===== src/rtl/ram_arbiter.sv =====
// ram_arbiter
//   Shares one single-ported RAM between the instruction-fetch and the
//   data-access ports of the datapath. One transaction runs at a time. Data
//   normally wins; after MAX_DWIN consecutive data grants taken while an
//   instruction request was waiting, the instruction port is forced to win.
//   Request fields are captured at grant, so the RAM sees stable values even
//   if the pipeline changes its request mid-access.
//
// Parameters
//   MAX_DWIN   data grants allowed while iREN is pending (legal range 1..15)
//
// Ports
//   CLK        clock, rising edge
//   nRST       synchronous active-low reset
//   iREN       instruction read request (level)
//   iaddr      instruction address
//   iwait      instruction stall, low only in the completing cycle
//   iload      fetched instruction word
//   dREN/dWEN  data read/write request (level), both high means write
//   daddr      data address
//   dstore     data write value
//   dwait      data stall, low only in the completing cycle
//   dload      loaded data word
//   ramREN     RAM read strobe
//   ramWEN     RAM write strobe
//   ramaddr    RAM address
//   ramstore   RAM write data (0 on reads)
//   ramload    RAM read data, valid with ram_ready
//   ram_ready  one-cycle RAM completion pulse
//   owner      00 none, 01 instruction, 10 data
module ram_arbiter #(
  parameter int unsigned MAX_DWIN = 4
) (
  input  logic        CLK,
  input  logic        nRST,
  input  logic        iREN,
  input  logic [31:0] iaddr,
  output logic        iwait,
  output logic [31:0] iload,
  input  logic        dREN,
  input  logic        dWEN,
  input  logic [31:0] daddr,
  input  logic [31:0] dstore,
  output logic        dwait,
  output logic [31:0] dload,
  output logic        ramREN,
  output logic        ramWEN,
  output logic [31:0] ramaddr,
  output logic [31:0] ramstore,
  input  logic [31:0] ramload,
  input  logic        ram_ready,
  output logic [1:0]  owner
);

  // Encoding chosen so the state register drives owner directly.
  typedef enum logic [1:0] {
    IDLE  = 2'b00,
    I_ACC = 2'b01,
    D_ACC = 2'b10
  } state_t;

  localparam logic [3:0] DWIN_LIMIT = 4'(MAX_DWIN);

  state_t      state;
  logic [31:0] lat_addr;
  logic [31:0] lat_store;
  logic        lat_wr;
  logic [3:0]  dwin;

  logic dreq;
  logic in_acc;
  logic i_done;
  logic d_done;

  assign dreq = dREN | dWEN;

  // NOTE: sequential state uses non-blocking assignments only, and the reset
  // branch is sampled on the clock edge because reset here is synchronous.
  always_ff @(posedge CLK) begin
    if (!nRST) begin
      state     <= IDLE;
      lat_addr  <= 32'h0;
      lat_store <= 32'h0;
      lat_wr    <= 1'b0;
      dwin      <= 4'd0;
    end else begin
      case (state)
        IDLE: begin
          // dwin only reaches the limit while iREN has been waiting, so the
          // increment below never wraps for legal MAX_DWIN values.
          if (dreq && !(iREN && dwin == DWIN_LIMIT)) begin
            state     <= D_ACC;
            lat_addr  <= daddr;
            lat_store <= dstore;
            lat_wr    <= dWEN;
            dwin      <= iREN ? dwin + 4'd1 : 4'd0;
          end else if (iREN) begin
            state    <= I_ACC;
            lat_addr <= iaddr;
            lat_wr   <= 1'b0;
            dwin     <= 4'd0;
          end
        end
        I_ACC, D_ACC: begin
          // Leaving through IDLE gives the mandatory gap cycle between grants.
          if (ram_ready) state <= IDLE;
        end
        default: state <= IDLE;
      endcase
    end
  end

  // NOTE: the RAM-side outputs decode only registered state, so they cannot
  // glitch with datapath inputs and hold steady for the whole access.
  assign in_acc   = (state != IDLE);
  assign ramREN   = in_acc & ~lat_wr;
  assign ramWEN   = in_acc & lat_wr;
  assign ramaddr  = in_acc ? lat_addr : 32'h0;
  assign ramstore = (in_acc && lat_wr) ? lat_store : 32'h0;
  assign owner    = state;

  // Completion is masked while reset is asserted so each wait simply mirrors
  // its request during reset; an access being abandoned never completes.
  assign i_done = nRST & (state == I_ACC) & ram_ready;
  assign d_done = nRST & (state == D_ACC) & ram_ready;

  assign iwait = iREN & ~i_done;
  assign dwait = dreq & ~d_done;
  assign iload = (state == I_ACC) ? ramload : 32'h0;
  assign dload = (state == D_ACC) ? ramload : 32'h0;

endmodule


===== config.mk =====
export PLATFORM = asap7
export DESIGN_NAME = ram_arbiter
export DESIGN_NICKNAME = d
export VERILOG_FILES = /design/src/rtl/ram_arbiter.sv
export SDC_FILE = /design/constraint.sdc
export NUM_CORES = 1
export LEC_CHECK = 0
export BUFFER_PORTS_ARGS = -buffer_cell BUFx2_ASAP7_75t_R
export CAP_MARGIN = 20
export CORE_UTILIZATION = 30
export CORNER = TC
export CTS_CLUSTER_DIAMETER = 5
export DETAILED_ROUTE_END_ITERATION = 10
export GPL_ROUTABILITY_DRIVEN = 0
export RECOVER_POWER = 50
export SETUP_SLACK_MARGIN = 40.0
export SYNTH_ARGS = -nofsm -noshare
export SYNTH_HDL_FRONTEND = slang
export SYNTH_SLANG_ARGS = --single-unit

===== constraint.sdc =====
# times in ps, capacitances in fF
create_clock -name CLK -period 640 [get_ports CLK]
set_input_delay 96 -clock CLK [delete_from_list [all_inputs] [get_ports CLK]]
set_output_delay 96 -clock CLK [all_outputs]
set_load 1 [all_outputs]

# == Word level (Yosys, flattened, before mapping) ==
# Index checks and enable logic that the tools add are counted.
# totals
reg_bits,71
input_bits,134
out_inout_bits,134
word_cells,49
# classes
add_sub_neg,1
eq_ne,5
muxes,15
bitwise,12
n_reduce_logical,11
# ops
operator,count
two-way mux 32 bit,6
two-way mux 4 bit,3
AND 1 bit,8
two-way mux 2 bit,3
AND reduction 2 bit,3
adder 4 x 1 -> 4 bit (second input constant),1
== test 4 x 3 -> 1 bit (second input constant),1
case mux 2 bit (2 select lines),1
nonzero test 2 bit,2
logical AND 1 bit,3
!= test 3 bit (second input constant),1
inverter 1 bit,3
== test 2 x 1 -> 1 bit (second input constant),1
== test 2 bit (second input constant),1
logical NOT 2 bit,1
two-way mux 1 bit,2
!= test 2 bit (second input constant),1
OR reduction 2 bit,1
logical NOT 1 bit,1
OR 1 bit,1

# == Logic depth before layout (Yosys ltp) ==
# Gate-level depths: netlist of the first run.
# depth
word_depth,6
depth_mapped,6
mapped_depth_nobuf,4

# == Worst setup path after synthesis of the first run ==
# OpenSTA, ideal clock, no wires.
# synth_path
kind,reg-to-output
from,"reg state[0], in the netlist owner[0]"
to,out ramstore[10]
t_arrival_ps,198.1
required_time_ps,544.0
path_slack_ps,345.9
stages_incl_launch_ff,6
path_buffers,3
cell_sequence,DFFHQNx1 BUFx2 AO21x1 BUFx2 BUFx2 NOR2x1
# synth_via
elab_chain_cells,3
# synth_lines
element,line,source
start: declaration,64,state_t state;
start signal: assignment,81,state <= IDLE;
start signal: assignment,92,state <= D_ACC;
start signal: assignment,98,state <= I_ACC;
nonzero test 2 bit,115,assign in_acc = (state != IDLE);
logical AND 1 bit,119,assign ramstore = (in_acc && lat_wr) ? lat_store : 32'h0;
two-way mux 32 bit,119,
end: declaration,49,"output logic [31:0] ramstore,"
# Every way passes these cells.

# == Worst setup path after layout of the first run ==
# layout_path
from,"reg state[1], in the netlist owner[1]"
to,out iwait
# layout_via
elab_chain_cells,5
# layout_lines
element,line,source
== test 2 x 1 -> 1 bit,124,assign i_done = nRST & (state == I_ACC) & ram_ready;
AND 1 bit (2 in series),124,
inverter 1 bit,127,assign iwait = iREN & ~i_done;
AND 1 bit,127,
end: declaration,38,"output logic iwait,"
# Every way passes these cells.

==> impl_metrics.yaml, run 1 <==
outcome:
  outcome: "complete, no violations"
clock_network:
  ctsHtreeMaxLevel: 3
  clk_latency_ps: 63
  ctsResizeCount: 0
  post_cts.repair.setup_buffers: 0
  cts_buffer_depth: 2
  cts_made_buffers: 9
  clock-root-buffer: "BUFx4"
  clk_pin_slew_ps: 25
  cts_tree: "done"
  cts_sinks: 71
  hold_buffers: 0
setup_path:
  reg2reg_slack_ps: 175
  path_class: "reg2out"
  crit_slowest_cell: "INVx1"
  crit_arrival_ps: 444
  cp_common_cell: "BUFx2"
  reg2reg_from: "owner[1]"
  rr_endpoint: "lat_addr[29]"
  cp-start-kind: "flip-flop"
  reg2regPathDepth: 5
  critPathLaunch: "owner[1]"
  setup.worst_path.end: "iwait"
  critPathMaxStageDelay_ps: 132
  crit_required_ps: 544
  crit_cells: 5
  path_buf_inv: 3
  crit_path_max_fanout: 39
  cp-end-kind: "output port"
  path_delay_family: "buffers and inverters"
  cp_cell_sequence: "BUFx2 -> INVx1 -> OR3x1 -> AND2x2 -> BUFx2"
placed_design:
  dpl.cell_count: 800
  hpwl_mm: 1.27
  place_area_um2: 75.7
  port_buffers: 267
  dp_slack_ps: 206
power:
  switching_share: 0.278
  p_int_uw: 257
  clkPwrFrac: 0.295
  vdd_drop_max_mv: 1.04
  p_seq_frac: 0.436
  power.switching_uw: 98.8
  p_leak_uw: 0.0732
  combPwrFrac: 0.269
  powerDensity_mw_per_mm2: 4580
grt:
  grt_pass1_vias: 5258
  grt_max_degree: 51
  grt_pass1_wl_mm: 2.54
  grt.overflow.total: 0
  grt.total_usage: 0.0803
timing:
  relSlewSlack: 0.227
  period_needed_ps: 540
  final-hold-violation-count: 0
  rsz0062_at_grt: "false"
  slew_viol_final: 0
  tightestPinTransition_ps: 247
  fin_crit_sh: 0.844
  finalSetupViolations: 0
  clock.fmax_mhz: 1850
  finalSetupTns_ps: 0
  finalWorstSetupSlack_ps: 99.5
  finClkSkew_ps: 3.94
min_path:
  holdCritPathClass: "in2reg"
floorplanning:
  fp.dieW_um: 15.7
  core_um2: 185
  dieHeight_um: 15.7
  ioPinCount: 268
  die_area_um2: 248
  rows: 50
  initial_core_util: 0.306
finish:
  fin_util: 0.420
  syn2layout_area_growth_pct: 37.0
  final_cells: 815
  antenna_cells: 0
  nFillCells: 942
  nNetsFinal: 845
  finalInstanceArea_um2: 77.7
  drive_gt1_frac: 0.624
logic_synthesis:
  yosys-top-cells-area: "DFFHQNx1 37%, AND3x1 11%, AND2x2 7.9%, AO222x2 7.1%, OA211x2 7.0%"
  synth_top_area_frac: 0.365
  synth_seq_cells: 71
  synth_area_leader_cell: "DFFHQNx1"
  synthFlopType: "DFFHQNx1"
  synth_cell_type_count: 26
  syn-cell-area_um2: 56.7
  avgSynthCellArea_um2: 0.120
  yosysWarningCount: 1
  synth_cells: 473
  synth_nets: 607
  ys_seq_area_frac: 0.365
  async_flop_share: 0
detailed_routing:
  first_pass_iters: 4
  drtAntennaViolNets: 0
  m4WireLength_um: 262
  routed_via_density: 6.52
  vias: 5317
  m2Wirelength_um: 581
  initialDrtViolationCount: 126
  wl_m3_um: 714
  drt_wl_total_mm: 1.69
  wl_per_cell_um: 2.07
  drc: 0
job:
  maxCapViolations: 0
-- layout make-up --
type / instances / area, µm² / area share
Tap cell: 100 / 2.92 / 0.0375
Sequential cell: 71 / 20.7 / 0.267
Multi-Input combinational cell: 286 / 29.2 / 0.376
Clock buffer: 12 / 1.76 / 0.0227
Inverter: 74 / 3.24 / 0.0417
Timing Repair Buffer: 269 / 19.6 / 0.252
Clock inverter: 3 / 0.248 / 0.00319
-- stage by stage --
step,power (µW),hold WS (ps)
after global placement,255,70.8
after global routing,368,51.6
after CTS,357,55.1
after floorplan,228,69.1
after detailed placement,256,70.0
final,355,57.0
-- cell families after synthesis --
group,share of synthesized area
xor+xnor,0.00283
compound gates,0.197
buf+inv,0.120
simple gates,0.315
flops,0.365
-- routing by layer --
| layer | share of wire | track usage |
|---|---|---|
| M2 | 0.34 | 0.158 |
| M3 | 0.42 | 0.145 |
| M4 | 0.16 | 0.0501 |
| M5 | 0.076 | 0.0443 |
| M6 | 0 | 0 |
| M7 | 0 | 0 |
-- worst min-delay path by stage --
stage,start,to,slack [ps],cells past startpoint
after floorplan,lat_addr[1],lat_addr[1],69,2
after global placement,lat_addr[29],lat_addr[29],71,2
after detailed placement,lat_addr[26],lat_addr[26],70,2
after CTS,daddr[19],lat_addr[19],55,2
after global routing,daddr[6],lat_addr[6],52,2
final,daddr[1],lat_addr[1],57,2
-- sequential cells by signal, indices dropped and copies added (netlist names) --
signal,count
lat_wr,1
lat_addr,32
owner,2
lat_store,32
dwin,4
-- synth_stat cells (2+ instances only) --
cell type	number
INVx1	74
AO222x2	23
NOR2x1	32
OR2x2	35
BUFx6f	6
OA21x2	12
AO32x1	12
AND2x2	51
NAND2x1	5
OR3x1	2
BUFx2	32
OA211x2	34
BUFx3	4
AND3x1	69
DFFHQNx1	71
-- worst reg2reg max path, delay by kind of cell (launching register included) --
family	cells	stage delay [ps]
AND/OR/NAND/NOR	3	287
buffers and inverters	1	62
flip-flops	1	55
AO/OA/AOI/OAI	1	49
-- power groups by stage --
stage | clock network, µW | logic (µW) | registers (µW)
6_report | 105 | 95.7 | 155
5_1_grt | 112 | 100 | 156
4_1_cts | 106 | 96.0 | 155
3_5_place_dp | 0 | 95.6 | 160
3_3_place_gp | 0 | 94.7 | 160
2_1_floorplan | 0 | 69.1 | 159
-- layout by cell type, fill, tap and decap left out, types with 5 or more instances in the layout --
cell type  instances
BUFx2            269
INVx1             74
DFFHQNx1          71
AND3x1            69
AND2x2            51
OR2x2             35
OA211x2           34
NOR2x1            32
AO222x2           23
OA21x2            12
AO32x1            12
BUFx4              9
NAND2x1            5
Power figures use the tool's default switching activity.
==> run 2, diff against run 1 <==
clock period = 570 ps   (was 640 ps; I/O delays follow)
==> run 2 against run 1 <==
Against the previous run: sequential share of layout area fell by 0.28 points; global-route usage barely moved; clock-buffer cell count increased by 2; critical path depth up 1.
==> impl_metrics.yaml, run 2 (synthesis gave the netlist of run 1 again) <==
floorplanning:
  initial_core_util: 0.306
  fp.dieW_um: 15.7
  die_area_um2: 248
  ioPinCount: 268
  dieHeight_um: 15.7
  core_um2: 185
  rows: 50
clock_network:
  clock-root-buffer: "BUFx4"
  hold_buffers: 0
  clk_pin_slew_ps: 26
  cts_made_buffers: 9
  ctsResizeCount: 0
  cts_tree: "done"
  cts_sinks: 71
  cts_buffer_depth: 2
  post_cts.repair.setup_buffers: 0
  clk_latency_ps: 63
  ctsHtreeMaxLevel: 3
detailed_routing:
  vias: 5231
  first_pass_iters: 4
  drtAntennaViolNets: 0
  drc: 0
  drt_wl_total_mm: 1.67
  routed_via_density: 6.39
  initialDrtViolationCount: 153
  wl_per_cell_um: 2.04
timing:
  finalWorstSetupSlack_ps: 106
  slew_viol_final: 0
  final-hold-violation-count: 0
  clock.fmax_mhz: 2160
  finalSetupTns_ps: 0
  period_needed_ps: 464
  rsz0062_at_grt: "false"
  tightestPinTransition_ps: 225
  fin_crit_sh: 0.813
  relSlewSlack: 0.296
  finClkSkew_ps: 4.05
  finalSetupViolations: 0
grt:
  grt.overflow.total: 0
  grt_pass1_wl_mm: 2.54
  grt_max_degree: 51
  grt_pass1_vias: 5220
  grt.total_usage: 0.0802
finish:
  largestRegisters: "lat_addr x32, lat_store x32, dwin x4"
  fin_util: 0.424
  drive_gt1_frac: 0.625
  nNetsFinal: 848
  antenna_cells: 0
  final_cells: 818
  mostFrequentLayoutCells: "272 x BUFx2, 74 x INVx1, 71 x DFFHQNx1"
  mostFrequentLayoutCell: "BUFx2"
  nFillCells: 929
  syn2layout_area_growth_pct: 38.5
power:
  switching_share: 0.260
  clkPwrFrac: 0.342
  vdd_drop_max_mv: 1.74
  powerDensity_mw_per_mm2: 5440
  p_int_uw: 316
  p_leak_uw: 0.0745
  power.switching_uw: 111
  combPwrFrac: 0.250
  p_seq_frac: 0.408
placed_design:
  hpwl_mm: 1.27
  port_buffers: 267
  dp_slack_ps: 195
  dpl.cell_count: 803
setup_path:
  path_class: "reg2out"
  reg2reg_from: "owner[1]"
  critPathLaunch: "owner[1]"
  cp_cell_sequence: "BUFx2 -> INVx1 -> BUFx2 -> OR3x1 -> AND2x2 -> BUFx2"
  crit_slowest_cell: "BUFx2"
  crit_path_max_fanout: 36
  cp-start-kind: "flip-flop"
  cp-end-kind: "output port"
  path_buf_inv: 4
  critPathMaxStageDelay_ps: 74
  crit_arrival_ps: 378
  path_delay_family: "buffers and inverters"
  cp_common_cell: "BUFx2"
  crit_required_ps: 485
outcome:
  outcome: "complete, no violations"
min_path:
  hp-start: "daddr[5]"
  holdCritPathClass: "in2reg"
job:
  maxCapViolations: 0
## run 2: changes by cell type in the layout (fill, tap and decap cells not counted)
cell and change:
BUFx10 -1, BUFx2 +3, BUFx24 +2, BUFx3 +1
INVx3 -2
## run 2: worst paths after layout
check / end / slack (ps) / cells after the start
worst min-delay path: lat_addr[5] / 47 / 2
worst max register to register: lat_addr[24] / 157 / 6
worst max-delay path: iwait / 106 / 6
worst min register to register: lat_addr[23] / 70 / 2
## run 2: area by class of cell
cell class / instances / area [µm²] / area share
clock inverter: 1 / 0.102 / 0.00130
timing repair buffer: 272 / 19.8 / 0.253
sequential: 71 / 20.7 / 0.264
tap: 100 / 2.92 / 0.0371
multi-input combinational: 286 / 29.2 / 0.372
clock buffer: 14 / 2.51 / 0.0319
inverter: 74 / 3.24 / 0.0412
## run 2: power groups by stage
stage,clock (µW),sequential (µW),combinational [µW]
finish,146,174,107
global route,152,175,113
CTS,147,174,108
detailed placement,0,180,107
global placement,0,180,106
floorplan,0,179,77.5
## run 2: metal layers
layer | wire, µm | global-route usage | share of wire
M7 | 0 | 0 | 0
M6 | 1 | 0 | 0.00060
M5 | 118 | 0.0387 | 0.071
M4 | 298 | 0.0597 | 0.18
M3 | 696 | 0.146 | 0.42
M2 | 553 | 0.153 | 0.33
## run 2: through the flow
step / hold slack (ps) / instance area [µm²] / total power, µW
2_1_floorplan: 69.1 / 56.7 / 256
3_3_place_gp: 70.7 / 76.0 / 286
3_5_place_dp: 70.7 / 76.0 / 287
4_1_cts: 44.9 / 78.6 / 429
5_1_grt: 41.7 / 78.5 / 439
6_report: 47.0 / 78.5 / 427
==> run 3, diff against run 2 <==
clock period = 400 ps   (was 570 ps; I/O delays follow)
==> run 3 against run 2 <==
Against the previous run: hold slack got worse by 26 ps; die area unchanged; sequential cell count unchanged; critical path type unchanged; largest power group unchanged.
==> impl_metrics.yaml, run 3 (synthesis gave the netlist of run 1 again) <==
clock_network:
  cts_made_buffers: 9
  hold_buffers: 0
  ctsHtreeMaxLevel: 3
  clock-root-buffer: "BUFx4"
  cts_buffer_depth: 2
  cts_sinks: 71
  clk_pin_slew_ps: 28
  cts_tree: "done"
  clk_latency_ps: 64
min_path:
  whs_endpoint: "lat_addr[9]"
  hp-start: "daddr[9]"
  min_path_cells: 2
  holdCritPathClass: "in2reg"
detailed_routing:
  first_pass_iters: 4
  vias: 5315
  initialDrtViolationCount: 134
  wl_per_cell_um: 2.04
  m2Wirelength_um: 590
  wl_m3_um: 717
  drc: 0
  routed_via_density: 6.45
  drtAntennaViolNets: 0
  m4WireLength_um: 262
  drt_wl_total_mm: 1.68
floorplanning:
  ioPinCount: 268
  die_area_um2: 248
  fp.dieW_um: 15.7
  dieHeight_um: 15.7
  core_um2: 185
  rows: 50
  initial_core_util: 0.306
setup_path:
  cp-start-kind: "flip-flop"
  crit_slowest_cell: "DFFHQNx2"
  critPathMaxStageDelay_ps: 76
  reg2regPathDepth: 4
  rr_endpoint: "lat_addr[26]"
  path_class: "reg2out"
  reg2reg_slack_ps: 90
  cp-end-kind: "output port"
  crit_required_ps: 340
  cp_cell_sequence: "NAND2x1 -> BUFx3 -> AND2x2 -> BUFx2"
  crit_path_max_fanout: 24
  reg2reg_from: "owner[1]"
  crit_arrival_ps: 307
finish:
  mostFrequentLayoutCells: "272 x BUFx2, 74 x INVx1, 69 x AND3x1, 69 x DFFHQNx1, 51 x AND2x2"
  fin_util: 0.426
  drive_gt1_frac: 0.630
  syn2layout_area_growth_pct: 39.1
  nNetsFinal: 853
  nFillCells: 937
  antenna_cells: 0
  mostFrequentLayoutCell: "BUFx2"
  largestRegisters: "lat_addr x32, lat_store x32, dwin x4"
timing:
  tightestPinTransition_ps: 155
  finalSetupTns_ps: 0
  fin_crit_sh: 0.919
  clock.fmax_mhz: 2720
  finalWorstSetupSlack_ps: 32.5
  rsz0062_at_grt: "true"
  period_needed_ps: 367
  finalSetupViolations: 0
  holdWs_ps: 20.8
  final-hold-violation-count: 0
  slew_viol_final: 0
  relSlewSlack: 0.515
  finClkSkew_ps: 4.21
grt:
  grt.total_usage: 0.0799
  grt_pass1_wl_mm: 2.55
  grt_max_degree: 38
  grt.overflow.total: 0
  grt_pass1_vias: 5346
job:
  maxCapViolations: 0
power:
  vdd_drop_max_mv: 2.02
  powerDensity_mw_per_mm2: 7460
  p_leak_uw: 0.0746
placed_design:
  hpwl_mm: 1.29
  port_buffers: 267
  dp_slack_ps: 87.3
outcome:
  outcome: "complete, no violations"
[run 3: cell count changes in the layout (fill, tap and decap cells not counted), sizes merged]
cell     change
CKINVDC      +1
BUF          +2
INV          +3
[run 3: where the power goes]
part	internal, µW	total [µW]	switching (µW)
clock network	97.9	187	89.1
logic	84.7	153	68.4
registers	237	248	11.5
[run 3: what timing repair did]
action | in CTS | in global routing
setup buffers | 0 | 1
pin swaps | 0 | 1
cloned | 0 | 0
gates resized for setup | 1 | 2
endpoints found under the setup margin | 24 | 40
endpoints found under the hold margin | 0 | 0
[run 3: worst max path at each step]
stage	from	to	cells past startpoint
2_1_floorplan	owner[0]	ramstore[10]	5
3_3_place_gp	dWEN	dwin[0]	6
3_5_place_dp	owner[1]	lat_addr[26]	4
4_1_cts	owner[0]	dwait	5
5_1_grt	owner[1]	ramaddr[11]	4
6_report	owner[1]	ramaddr[27]	4
[run 3: worst max-delay path: cells and delay by family (launching register included)]
kind,cells,cell delay [ps]
and+or+nand+nor,2,86
DFF,1,76
buffers and inverters,2,72
[run 3: layout make-up]
class,instances,area [µm²],share of cell area
Multi-Input combinational cell,286,29.2,0.370
Sequential cell,71,20.7,0.263
Timing Repair Buffer,277,20.3,0.257
Inverter,74,3.24,0.0411
Tap cell,100,2.92,0.0370
Clock buffer,11,1.79,0.0227
Clock inverter,5,0.714,0.00906
[run 3: routing by layer]
layer | track usage | up-vias | part of all wire
M5 | 0.0347 | 0 | 0.064
M7 | 0 | - | 0
M1 | - | 2091 | -
M4 | 0.0533 | 118 | 0.16
M2 | 0.160 | 2648 | 0.35
M6 | 0 | 0 | 0
M3 | 0.146 | 458 | 0.43
[run 3: per-stage QoR]
stage,total power (µW),std cells,cell area (µm²)
floorplan,365,473,56.7
global placement,410,807,76.4
detailed placement,411,807,76.4
CTS,594,823,78.9
global route,607,824,78.8
finish,588,824,78.8
